File: src/rtl/jtvigil_scrpl.sv
// jtvigil_scrpl: scroll-plane pixel fetcher.
// Adds the horizontal scroll to the pixel counter, prefetches the next ROM word
// through a cs/ok handshake and serialises the packed pixels, with optional flip.
// Optional vertical scroll input is enabled with JTVIGIL_SCR_VSCROLL_EN.
module jtvigil_scrpl #(
  parameter  int PW    = 4,
  parameter  int DW    = 32,
  parameter  int SW    = 11,
  parameter  int TW    = 9,
  parameter  int VW    = 8,
  parameter  int ALIGN = 2,
  localparam int PPW   = DW / PW,
  localparam int WB    = $clog2(PPW),
  localparam int AW    = (SW - TW) + VW + (TW - WB) + ALIGN
) (
  input  logic          clk,
  input  logic          rst,
  input  logic          pxl_cen,
  input  logic          flip,
  input  logic [8:0]    h,
  input  logic [8:0]    v,
  input  logic [SW-1:0] scrpos,
`ifdef JTVIGIL_SCR_VSCROLL_EN
  input  logic [VW-1:0] vscr,
`endif
  output logic [AW-1:0] rom_addr,
  output logic          rom_cs,
  input  logic          rom_ok,
  input  logic [DW-1:0] rom_data,
  output logic          miss,
  output logic [PW-1:0] pxl
);

  typedef enum logic [1:0] {IDLE, SETTLE, WAIT, DONE} state_t;

  state_t        r_st, w_st_nxt;
  logic [SW-1:0] r_hsum;
  logic [WB-1:0] r_kidx;
  logic [DW-1:0] r_buf, r_shift;
  logic          r_valid, r_miss;
  logic [PW-1:0] r_pxl;
  logic [AW-1:0] r_addr;

  logic          w_tick, w_issue, w_take;
  logic [SW-1:0] w_hpos, w_hnext;
  logic [VW-1:0] w_vrow;
  logic [AW-1:0] w_addr;
  logic [WB-1:0] w_k;
  logic [PW-1:0] w_pix;
  logic [PW-1:0] w_cand [PPW];
  logic          w_unused;

  assign w_unused = ^v;

  assign w_tick  = pxl_cen && (r_hsum[WB-1:0] == '0);
  // IDLE is only reachable through reset, so any pxl_cen there starts fetching
  assign w_issue = w_tick || (pxl_cen && (r_st == IDLE));
  // data arriving on the same clock as a new request belongs to the old word
  assign w_take  = (r_st == WAIT) && rom_ok && !w_issue;

  assign w_hpos  = SW'(h) + scrpos;
  assign w_hnext = r_hsum + SW'(PPW);
`ifdef JTVIGIL_SCR_VSCROLL_EN
  assign w_vrow  = v[VW-1:0] + vscr;
`else
  assign w_vrow  = v[VW-1:0];
`endif
  assign w_addr  = AW'({w_hnext[SW-1:TW], w_vrow, w_hnext[TW-1:WB]}) << ALIGN;

  // pixel k takes plane j from bit 2j (even k) or 2j+1 (odd k) of group k/2
  for (genvar k = 0; k < PPW; k++) begin : g_pix
    for (genvar j = 0; j < PW; j++) begin : g_plane
      assign w_cand[k][j] = r_shift[(k / 2) * 2 * PW + 2 * j + (k % 2)];
    end
  end

  assign w_k   = flip ? ~r_kidx : r_kidx;
  assign w_pix = w_cand[w_k];

  assign rom_addr = r_addr;
  assign miss     = r_miss;
  assign pxl      = r_pxl;

  // fetch FSM state register
  always_ff @(posedge clk) begin
    if (rst) r_st <= IDLE;
    else     r_st <= w_st_nxt;
  end

  // fetch FSM next state and request strobe
  always_comb begin
    w_st_nxt = r_st;
    rom_cs   = (r_st == SETTLE) || (r_st == WAIT);
    if (w_issue) begin
      w_st_nxt = SETTLE;
    end else begin
      case (r_st)
        SETTLE:  w_st_nxt = WAIT;
        WAIT:    if (rom_ok) w_st_nxt = DONE;
        default: w_st_nxt = r_st;
      endcase
    end
  end

  // scroll position, word buffer, pixel output and miss flag
  always_ff @(posedge clk) begin
    if (rst) begin
      r_hsum  <= '0;
      r_kidx  <= '0;
      r_buf   <= '0;
      r_shift <= '0;
      r_valid <= 1'b0;
      r_miss  <= 1'b0;
      r_pxl   <= '0;
      r_addr  <= '0;
    end else begin
      if (pxl_cen) begin
        r_hsum <= w_hpos;
        r_kidx <= r_hsum[WB-1:0];
        r_miss <= w_tick && !r_valid;
        r_pxl  <= w_pix;
      end
      if (w_issue) r_addr <= w_addr;
      if (w_tick) begin
        r_shift <= r_valid ? r_buf : '0;
        r_valid <= 1'b0;
      end else if (w_take) begin
        r_buf   <= rom_data;
        r_valid <= 1'b1;
      end
    end
  end

endmodule

File: config.mk
export PLATFORM = asap7
export DESIGN_NAME = jtvigil_scrpl
export DESIGN_NICKNAME = d
export VERILOG_FILES = /design/src/rtl/jtvigil_scrpl.sv
export SDC_FILE = /design/constraint.sdc
export NUM_CORES = 1
export LEC_CHECK = 0
export BUFFER_PORTS_ARGS = -buffer_cell BUFx4_ASAP7_75t_R
export CAP_MARGIN = 20
export CORE_UTILIZATION = 60
export CORNER = WC
export DETAILED_ROUTE_END_ITERATION = 10
export GPL_ROUTABILITY_DRIVEN = 0
export MAX_ROUTING_LAYER = M5
export PLACE_DENSITY = 0.85
export SKIP_CTS_REPAIR_TIMING = 1
export SYNTH_ARGS = -nofsm -noshare
export SYNTH_HDL_FRONTEND = slang
export SYNTH_SLANG_ARGS = --single-unit
File: constraint.sdc
# times in ps, capacitances in fF
create_clock -name clk -period 1140 [get_ports clk]
set_input_delay 0 -clock clk [delete_from_list [all_inputs] [get_ports clk]]
set_output_delay 0 -clock clk [all_outputs]
set_load 2 [all_outputs]
# ---- Word level (Yosys, flattened, before mapping)
# Cells that the tools add are included.
dict set report op_classes {
  n_reduce_logical 18
  add_sub_neg 2
  bitwise_logic 3
  muxes 8
  n_lt_le_gt_ge 1
  n_eq_ne 4
}
# cell n
set op_table {}
lappend op_table {{32-bit 2-to-1 mux} 1}
lappend op_table {{4-bit binary-select mux with 3-bit select} 1}
lappend op_table {{11-bit by 4-bit adder with 11-bit output (second input constant)} 1}
lappend op_table {{9-bit by 11-bit adder with 11-bit output} 1}
lappend op_table {{4-bit 2-to-1 mux} 2}
lappend op_table {{2-bit AND reduction} 3}
lappend op_table {{1-bit logical AND} 5}
lappend op_table {{4-bit greater-or-equal comparator (second input constant)} 1}
lappend op_table {{3-bit inverter with 4-bit output} 1}
lappend op_table {{2-bit case mux with 2 select lines} 1}
lappend op_table {{2-bit OR reduction} 2}
lappend op_table {{3-bit zero test} 1}
lappend op_table {{3-bit 2-to-1 mux} 1}
lappend op_table {{3-bit inequality test (second input constant)} 1}
lappend op_table {{3-bit inverter} 1}
lappend op_table {{3-bit nonzero test} 1}
lappend op_table {{2-bit by 1-bit == test with 1-bit output (second input constant)} 1}
lappend op_table {{2-bit == test (second input constant)} 1}
lappend op_table {{1-bit zero test} 2}
lappend op_table {{2-bit zero test} 1}
lappend op_table {{1-bit logical OR} 2}
lappend op_table {{2-bit 2-to-1 mux} 1}
lappend op_table {{2-bit inequality test (second input constant)} 1}
lappend op_table {{2-bit nonzero test} 1}
lappend op_table {{other kinds (2)} 2}
dict set report totals {
  word_cells 46
  in_bits 66
  output_inout_bits 24
  reg_bits 102
}

# ---- Logic depth before layout (Yosys ltp)
# Gate-level depths: netlist (run 1).
dict set report logic_depth {
  depth_word 6
  mapped_depth 9
  mapped_depth_nobuf 8
}

# ---- Worst setup path before layout (run 1)
# No wires, ideal clock.
dict set report synth_timing {
  path_type {flip-flop to flip-flop}
  from {register r_hsum[2]}
  to {register r_buf[10]}
  setup_slack_ps 683.2
  required_ps 1112.7
  path_stages_with_launch 10
  setup_time_ps 27.3
  arrival_ps 429.5
  path_buffers 4
  cell_sequence {DFFHQNx1 > AND3x2 > OA21x2 > BUFx3 > OR4x1 > BUFx6f > BUFx12f > NAND2x1 > OA211x2 > BUFx3}
}
dict set report synth_via {
  elab_chain_len 6
  elab_cells_between_ends 7
  classes_between {1 x bitwise; 6 x reduce/logical}
}
# item line_no
set synth_lines {}
lappend synth_lines {{from (decl)} 37} ;# logic [SW-1:0] r_hsum;
lappend synth_lines {{from (signal assigned)} 118} ;# r_hsum <= w_hpos;
lappend synth_lines {{3-bit zero test *} 55} ;# assign w_tick = pxl_cen && (r_hsum[WB-1:0] == '0);
lappend synth_lines {{1-bit logical AND *} 55}
lappend synth_lines {{1-bit logical OR} 57} ;# assign w_issue = w_tick || (pxl_cen && (r_st == IDLE));
lappend synth_lines {{1-bit zero test} 59} ;# assign w_take = (r_st == WAIT) && rom_ok && !w_issue;
lappend synth_lines {{1-bit logical AND} 59}
lappend synth_lines {{2-bit AND reduction (no line) *} n/a}
lappend synth_lines {{to (signal assigned)} 128} ;# r_buf <= rom_data;
lappend synth_lines {{to (decl)} 39} ;# logic [DW-1:0] r_buf, r_shift;
# Every way passes the cells marked *; elsewhere a longest branch is shown, timed or not.
# A chain may end at the register's enable or synchronous reset.

# ---- Worst setup path in the final report (run 1)
dict set report layout_timing {
  from {register r_kidx[1]}
  to {register r_pxl[3], in the netlist pxl[3]}
}
dict set report layout_via {
  elab_chain_len 6
}
# item line_no
set layout_lines {}
lappend layout_lines {{from (decl)} 38} ;# logic [WB-1:0] r_kidx;
lappend layout_lines {{from (signal assigned)} 119} ;# r_kidx <= r_hsum[WB-1:0];
lappend layout_lines {{3-bit inverter} 77} ;# assign w_k = flip ? ~r_kidx : r_kidx;
lappend layout_lines {{3-bit 2-to-1 mux *} 77}
lappend layout_lines {{3-bit inverter with 4-bit output (not written as such) *} 78} ;# assign w_pix = w_cand[w_k];
lappend layout_lines {{4-bit binary-select mux with 3-bit select *} 78}
lappend layout_lines {{4-bit 2-to-1 mux (not written as such) * (2 in a row)} 78}
lappend layout_lines {{to (signal assigned)} 121} ;# r_pxl <= w_pix;
lappend layout_lines {{to (decl)} 41} ;# logic [PW-1:0] r_pxl;
# Every way passes the cells marked *; elsewhere a longest branch is shown, timed or not. The select of a mux whose other input is x is not followed.

==> reports/metrics.csv, run 1 <==
metric,value,unit
outcome,completed,
grt.overflow.total,0,
startpoint_type,flip-flop,
r2r_setup_slack,566,ps
n_antenna_cell,0,
cts_root_buf,BUFx4,
synth_comb_area_leader,compound AO/OA/AOI/OAI gates,
routed_via_density,6.97,
rows,41,
grt_pass1_vias,4447,
nNetsFinal,728,
setup_slack,566,ps
p_per_area,2090,nW/um2
reg2reg_from,r_kidx[1],
grtUsageTotal,11.2,%
portBuffers,86,
yosys-top-cells-area,"DFFHQNx1 (40%), OA211x2 (11%), OAI22x1 (7.2%)",
die-area,174,um2
power.leakage,1.08,uW
slew_headroom,12.4,%
coreArea,123,um2
synthXorXnorAreaFrac,4.48,%
hold_class,input port to flip-flop,
grt_pass1_wl,2010,um
insertion_delay,98,ps
synth-simple-area-share,15.1,%
finalMaxSlewViolations,0,
synth-seq-area-share,39.6,%
fin_skew,7.57,ps
maxCapViolCount,0,
wl,1330,um
startpoint,r_kidx[1],
critical_path_class,flip-flop to flip-flop,
yosys_warnings,1,
hold_violations,0,
synth.top_cell.area_share,39.6,%
worstPathArrival,670,ps
fin_util,71.6,%
first_iter_violations,151,
yosysTopAreaCell,DFFHQNx1,
ys_ff_latch,102,
post-route-period-util,50.3,%
mostFrequentLayoutCell,DFFHQNx1,
pin_count,90,
synth_cells,551,
clockBufferDepth,2,
dr.pass1.iters,4,
initial_core_util,61.0,%
worst_pin_slew,280,ps
die_h,13.2,um
cts_buffers,9,
ir_drop,1.21,mV
final.setup.tns,0,ps
grt_max_degree,66,
mostFrequentLayoutCells,"DFFHQNx1 (102), BUFx2 (99), BUFx4 (95), OA211x2 (70), NAND2x1 (44)",
min_from,rom_data[3],
endpoint_kind,flip-flop,
syn_to_final_growth,17.4,%
clock.fmax,1740,MHz
required,1236,ps
hold_slack,9.51,ps
synth_compound_area_share,27.8,%
cts_tree,built,
drive_above_1_share,52.6,%
synth_cell_type_count,34,
crit_fanout,21,
die_w,13.2,um
cts_max_level,3,
finalCriticalPeriod,574,ps
clkTransAtPathRegs,45,ps
via_count,5214,
setup-violations-final,0,
drt-wirelength-per-cell,1.77,um
avgSynthCellArea,0.136,um2
ant_nets,0,
grt_setup_unrepaired,no,
synthesis.area,75.1,um2
pre_cts_ws,588,ps
power,184,uW
cts.sinks,102,
hpwl,872,um
synthAdderAreaFrac,1.14,%
drcViolationCount,0,
[power breakdown]
part	internal (uW)	switching [uW]	total (uW)
logic	23.8	16.5	41.1
clock network	23.9	27.1	51.1
registers	88.2	3.44	91.9
total	136	47.1	184
[per-stage QoR]
stage          instances  area [um2]
2_1_floorplan        552        75.2
3_3_place_gp         636        79.2
3_5_place_dp         636        79.2
4_1_cts              652        81.2
5_1_grt              748        88.2
6_report             748        88.2
[Yosys cell counts]
| cell type | number |
|---|---|
| OA22x2 | 4 |
| BUFx2 | 51 |
| OAI21x1 | 4 |
| NAND2x1 | 44 |
| XOR2x2 | 13 |
| OAI22x1 | 37 |
| OA211x2 | 70 |
| BUFx3 | 30 |
| TIELOx1 | 1 |
| XNOR2x2 | 8 |
| MAJx2 | 5 |
| AOI211x1 | 1 |
| OR5x1 | 2 |
| AO22x1 | 4 |
| NOR2x1 | 4 |
| INVx1 | 32 |
| INVx2 | 1 |
| AND3x2 | 1 |
| BUFx12f | 2 |
| OR2x2 | 14 |
| AO21x1 | 22 |
| OR4x1 | 1 |
| BUFx6f | 4 |
| AND3x1 | 12 |
| AO221x1 | 3 |
| AO32x1 | 2 |
| AND5x1 | 1 |
| DFFHQNx1 | 102 |
| AOI21x1 | 15 |
| AND2x2 | 20 |
| AO31x2 | 1 |
| OA21x2 | 10 |
| FAx1 | 1 |
| OR3x1 | 29 |
[registers in the layout (all words and copies together), names as in the netlist]
| register | flops |
|---|---|
| miss | 1 |
| pxl | 4 |
| r_buf | 32 |
| r_hsum | 11 |
| r_kidx | 3 |
| r_shift | 32 |
| r_st | 2 |
| r_valid | 1 |
| rom_addr | 16 |
[worst paths after layout]
path | end | cells after the start
worst max-delay path | pxl[3] | 6
worst min-delay path | r_buf[3] | 4
worst max register to register | pxl[3] | 6
worst min register to register | r_shift[19] | 1
[layer usage]
metal / track usage [%] / vias up / routed length [um]
M2: 20.7 / 2770 / 534
M1: - / 2109 / -
M3: 15.8 / 277 / 631
M4: 2.44 / 58 / 91
M6: - / 0 / 0
M5: 3.49 / 0 / 69
M7: - / - / 0
[final cells by class]
cell class | instances | area, um2
Tap cell | 82 | 2.39
Sequential cell | 102 | 29.7
Fill cell | 602 | 34.9
Timing Repair Buffer | 185 | 16.0
Inverter | 33 | 1.47
Tie cell | 2 | 0.0875
Multi-Input combinational cell | 328 | 36.5
Clock inverter | 3 | 0.262
Clock buffer | 13 | 1.75
[critical path: stages, from the launching register on]
cell and delay, ps:
DFFHQNx1 177, INVx1 133, NAND2x1 87, OA21x2 52
OAI22x1 17, OR5x1 73, AND3x1 29
[kinds of logic (layout without fill, tap and decap cells)]
family | after synthesis | after routing
compound gates | 173 | 173
xor+xnor | 21 | 21
fa+ha+maj | 6 | 6
buf+inv | 120 | 234
flops | 102 | 102
other cells | 1 | 2
simple gates | 128 | 128
(Power assumes the default switching activity.)
==> inputs of run 2 (changes only) <==
- CORE_UTILIZATION: 60 -> 58
- PLACE_DENSITY: 0.85 -> 0.82
- clock period: 1140 -> 534 ps (I/O delays scaled with it)
==> reports/metrics.csv, run 2 (synthesis results as in run 1) <==
metric,value,unit,change
hold_class,input port to flip-flop,,
post-route-period-util,83.8,%,+33 points
startpoint_type,flip-flop,,
first_iter_violations,140,,-7.3%
grt.overflow.total,0,,unchanged
drive_above_1_share,52.9,%,+0.35 points
hpwl,888,um,+1.9%
routed_via_density,6.92,,-0.74%
switching_share,25.3,%,-0.31 points
regArea,29.7,um2,unchanged
cts_max_level,3,,unchanged
ir_drop,1.82,mV,+51%
die_h,13.4,um,+1.4%
mostFrequentLayoutCell,BUFx2,,
dr.pass1.iters,3,,-1
power.switching,100,uW,+110%
outcome,completed,,
fin_area,89.0,um2,+0.91%
intPower,296,uW,+120%
cts_buffers,9,,unchanged
power.leakage,1.09,uW,+1.0%
clkTransAtPathRegs,44,ps,about the same
nNetsFinal,733,,+0.69%
multi_input_area,36.5,um2,unchanged
clock.fmax,2240,MHz,+28%
grt_setup_unrepaired,no,,
clockBufferDepth,2,,unchanged
clockPowerShare,28.7,%,+1.0 points
slew_headroom,15.4,%,+3.0 points
worst_pin_slew,271,ps,-9.57 ps
grt_pass1_wl,2070,um,+3.3%
coreArea,126,um2,+1.9%
n_antenna_cell,0,,unchanged
nFillCells,634,,+5.3%
p_seq_share,49.0,%,-0.9 points
pin_count,90,,unchanged
cts_root_buf,BUFx4,,
mostFrequentLayoutCells,"BUFx2 (103), DFFHQNx1 (102), BUFx4 (95), OA211x2 (70), NAND2x1 (44)",,
endpoint_kind,flip-flop,,
reg2reg_from,r_hsum[2],,
worstPathArrival,524,ps,-147 ps
syn_to_final_growth,18.5,%,
finalMaxSlewViolations,0,,unchanged
cts_tree,built,,
grtUsageTotal,11.4,%,+0.13 points
drt-wirelength-per-cell,1.75,um,-1.2%
r2r_cells,6,,unchanged
die-area,179,um2,+2.9%
ant_nets,0,,unchanged
final.setup.tns,0,ps,unchanged
critical_path_class,flip-flop to flip-flop,,
die_w,13.4,um,+1.4%
endpoint,r_buf[20],,
cts.sinks,102,,unchanged
fin_skew,7.81,ps,+0.241 ps
via_count,5210,,-0.077%
hold_violations,0,,unchanged
p_per_area,4470,nW/um2,+110%
r2r_setup_slack,87,ps,-480 ps
rows,41,,unchanged
crit_fanout,65,,+210%
insertion_delay,98,ps,about the same
drcViolationCount,0,,unchanged
required,610,ps,-626 ps
setup-violations-final,0,,unchanged
startpoint,r_hsum[2],,
fin_util,70.9,%,-0.73 points
wl,1320,um,-0.53%
r2r_end,r_buf[20],,
finalCriticalPeriod,447,ps,-126 ps
pwr-share-comb,22.3,%,about the same
portBuffers,86,,unchanged
grt_max_degree,66,,unchanged
grt_pass1_vias,4494,,+1.1%
maxCapViolCount,0,,unchanged
initial_core_util,59.9,%,-1.2 points
placed_area,79.7,um2,+0.59%
-- run 2: cell types whose count changed in the layout (fill, tap and decap cells not counted) --
cell / delta
BUFx6f: +2
INVx3: -1
BUFx5: -1
BUFx10: +1
INVx6: -1
CKINVDCx5p33: +1
BUFx2: +4
-- run 2: power by group through the flow --
stage,logic [uW],clock network [uW],registers [uW]
after floorplan,63.9,0,202
after global placement,77.0,0,202
after detailed placement,78.1,0,202
after CTS,78.3,116,195
after global routing,92.9,121,195
final,88.6,114,195
-- run 2: critical path, stage by stage, from the launching register on --
cell and delay (ps):
DFFHQNx1 106, AND3x2 49, OA21x2 40, OR4x1 63
BUFx6f 63, NAND2x1 35, OA211x2 44
-- run 2: metal layers --
layer	track usage, %	wire, um
M2	21.4	531
M3	15.7	610
M4	2.41	113
M5	3.45	63
M6	-	0
M7	-	0
-- run 2: cell type report --
cell class,instances,share of cell area (%)
multi-input cells,328,41.0
clock inverters,2,0.442
tie cells,2,0.0983
clock buffers,14,2.19
inverters,33,1.65
well taps,82,2.69
repair buffers,190,18.5
flip-flops and latches,102,33.4
-- run 2: stage by stage --
stage | std cells | setup slack (ps) | total power, uW | hold slack, ps
final | 753 | 86.6 | 398 | 10.2
after global routing | 753 | 77.7 | 409 | 2.92
after CTS | 657 | 99.2 | 389 | -69.8
after detailed placement | 641 | 102 | 281 | 42.1
after global placement | 641 | 109 | 279 | 40.6
after floorplan | 552 | 77.2 | 265 | 25.5
-- run 2: how the worst min path moves through the flow --
stage,slack (ps),start,endpoint,depth (start not counted)
2_1_floorplan,25,scrpos[9],r_hsum[9],2
3_3_place_gp,41,rst,r_st[0],2
3_5_place_dp,42,rst,r_st[0],2
4_1_cts,-70,rst,r_st[0],2
5_1_grt,3,rom_data[9],r_buf[9],4
6_report,10,rom_data[19],r_buf[19],4
==> inputs of run 3 (changes only) <==
- clock period: 534 -> 470 ps (I/O delays scaled with it)
==> reports/metrics.csv, run 3 (synthesis results as in run 1) <==
metric,value,unit,change
die-area,179,um2,unchanged
die_h,13.4,um,unchanged
startpoint,r_st[0],,
clock.fmax,2130,MHz,-4.8%
portBuffers,86,,unchanged
cts_tree,built,,
finalCriticalPeriod,470,ps,+22.5 ps
insertion_delay,97,ps,about the same
nNetsFinal,740,,+0.95%
cts_max_level,3,,unchanged
r2r_cells,6,,unchanged
hold_violations,0,,unchanged
setup-violations-final,0,,unchanged
first_iter_violations,135,,-3.6%
routed_via_density,6.75,,-2.4%
final.setup.tns,0,ps,unchanged
dr.pass1.iters,4,,+1
clockBufferDepth,2,,unchanged
endpoint_kind,flip-flop,,
hold_class,input port to flip-flop,,
wl,1300,um,-1.6%
mostFrequentLayoutCells,"BUFx2 (106), DFFHQNx1 (102), BUFx4 (95), OA211x2 (70), NAND2x1 (44)",,
coreArea,126,um2,unchanged
reg2reg_from,r_st[0],,
placed_area,80.0,um2,+0.48%
m3_length,615,um,+0.82%
finalMaxSlewViolations,0,,unchanged
p_per_area,4830,nW/um2,+8.2%
grt.overflow.total,0,,unchanged
fin_skew,7.38,ps,-0.439 ps
slew_headroom,36.2,%,+21 points
grt_pass1_wl,2050,um,-1.1%
drcViolationCount,0,,unchanged
fin_area,88.8,um2,-0.25%
post-route-period-util,100,%,+16 points
hpwl,885,um,-0.35%
via_count,5124,,-1.7%
outcome,completed,,
dp.cells,646,,+0.78%
wl_m4,85,um,-25%
startpoint_type,flip-flop,,
cts_root_buf,BUFx4,,
worstPathArrival,544,ps,+20 ps
drive_above_1_share,53.3,%,+0.42 points
endpoint,r_buf[27],,
clkTransAtPathRegs,46,ps,+2 ps
n_antenna_cell,0,,unchanged
worst_pin_slew,204,ps,-66.6 ps
rows,41,,unchanged
cts_buffers,9,,unchanged
mostFrequentLayoutCell,BUFx2,,
instances_no_fill,759,,+0.80%
drt-wirelength-per-cell,1.71,um,-2.4%
crit_fanout,65,,unchanged
r2r_setup_slack,0.09,ps,-86 ps
grt_setup_unrepaired,no,,
critical_path_class,flip-flop to flip-flop,,
die_w,13.4,um,unchanged
syn_to_final_growth,18.2,%,
ant_nets,0,,unchanged
initial_core_util,59.9,%,unchanged
drt-m2-wl,535,um,+0.75%
grt_max_degree,66,,unchanged
hold_slack,8.89,ps,-1.33 ps
ir_drop,2.22,mV,+22%
required,544,ps,-66 ps
grtUsageTotal,11.4,%,+0.031 points
cts.sinks,102,,unchanged
grt_pass1_vias,4477,,-0.38%
r2r_end,r_buf[27],,
pin_count,90,,unchanged
power.leakage,1.08,uW,-0.30%
maxCapViolCount,0,,unchanged
[run 3: cell types whose count changed in the layout (fill, tap and decap cells not counted)]
cell,previous run,this run
BUFx2,103,106
BUFx3,0,3
BUFx10,2,1
BUFx24,1,0
BUFx5,0,1
BUFx6f,2,1
CKINVDCx5p33,1,0
INVx3,1,2
INVx5,0,1
INVx6,0,1
[run 3: critical path, stage by stage, from the launching register on]
cell	delay, ps
DFFHQNx1	102
AND2x2	51
OA21x2	40
OR4x1	64
BUFx6f	51
NAND2x1	42
OA211x2	48
[run 3: report_power, final]
| group | leakage (uW) | switching [uW] | internal (uW) |
|---|---|---|---|
| combinational | 0.790 | 42.4 | 58.9 |
| clock | 0.0270 | 65.6 | 41.0 |
| sequential | 0.267 | 6.22 | 214 |
[run 3: stage by stage]
stage / setup slack [ps] / total power, uW / utilization [%]
2_1_floorplan: 13.2 / 301 / -
3_3_place_gp: 50.7 / 318 / 63.8
3_5_place_dp: 44.3 / 319 / 63.8
4_1_cts: 35.9 / 418 / 65.0
5_1_grt: 20.5 / 443 / 70.7
6_report: 0.0932 / 429 / 70.7
[run 3: how the worst min path moves through the flow]
stage,start,end,slack [ps],cells after the start
global placement,rst,r_st[0],41,2
finish,rom_data[18],r_buf[18],9,4
CTS,rst,r_st[0],-73,2
global route,rom_data[18],r_buf[18],0.1,4
floorplan,scrpos[9],r_hsum[9],25,2
detailed placement,rst,r_st[0],41,2
[run 3: routing by layer]
metal	global-route usage, %	part of all wire [%]	vias up
M2	20.8	41	2719
M1	-	-	2132
M5	3.77	4.7	0
M4	2.52	6.5	57
M7	-	0	-
M6	-	0	0
M3	16.0	47	216
[run 3: cell type report]
| class | instances | area, um2 |
|---|---|---|
| Fill cell | 628 | 36.7 |
| Multi-Input combinational cell | 328 | 36.5 |
| Sequential cell | 102 | 29.7 |
| Timing Repair Buffer | 197 | 17.0 |
| Tap cell | 82 | 2.39 |
| Inverter | 33 | 1.47 |
| Clock buffer | 11 | 1.24 |
| Clock inverter | 4 | 0.365 |
| Tie cell | 2 | 0.0875 |
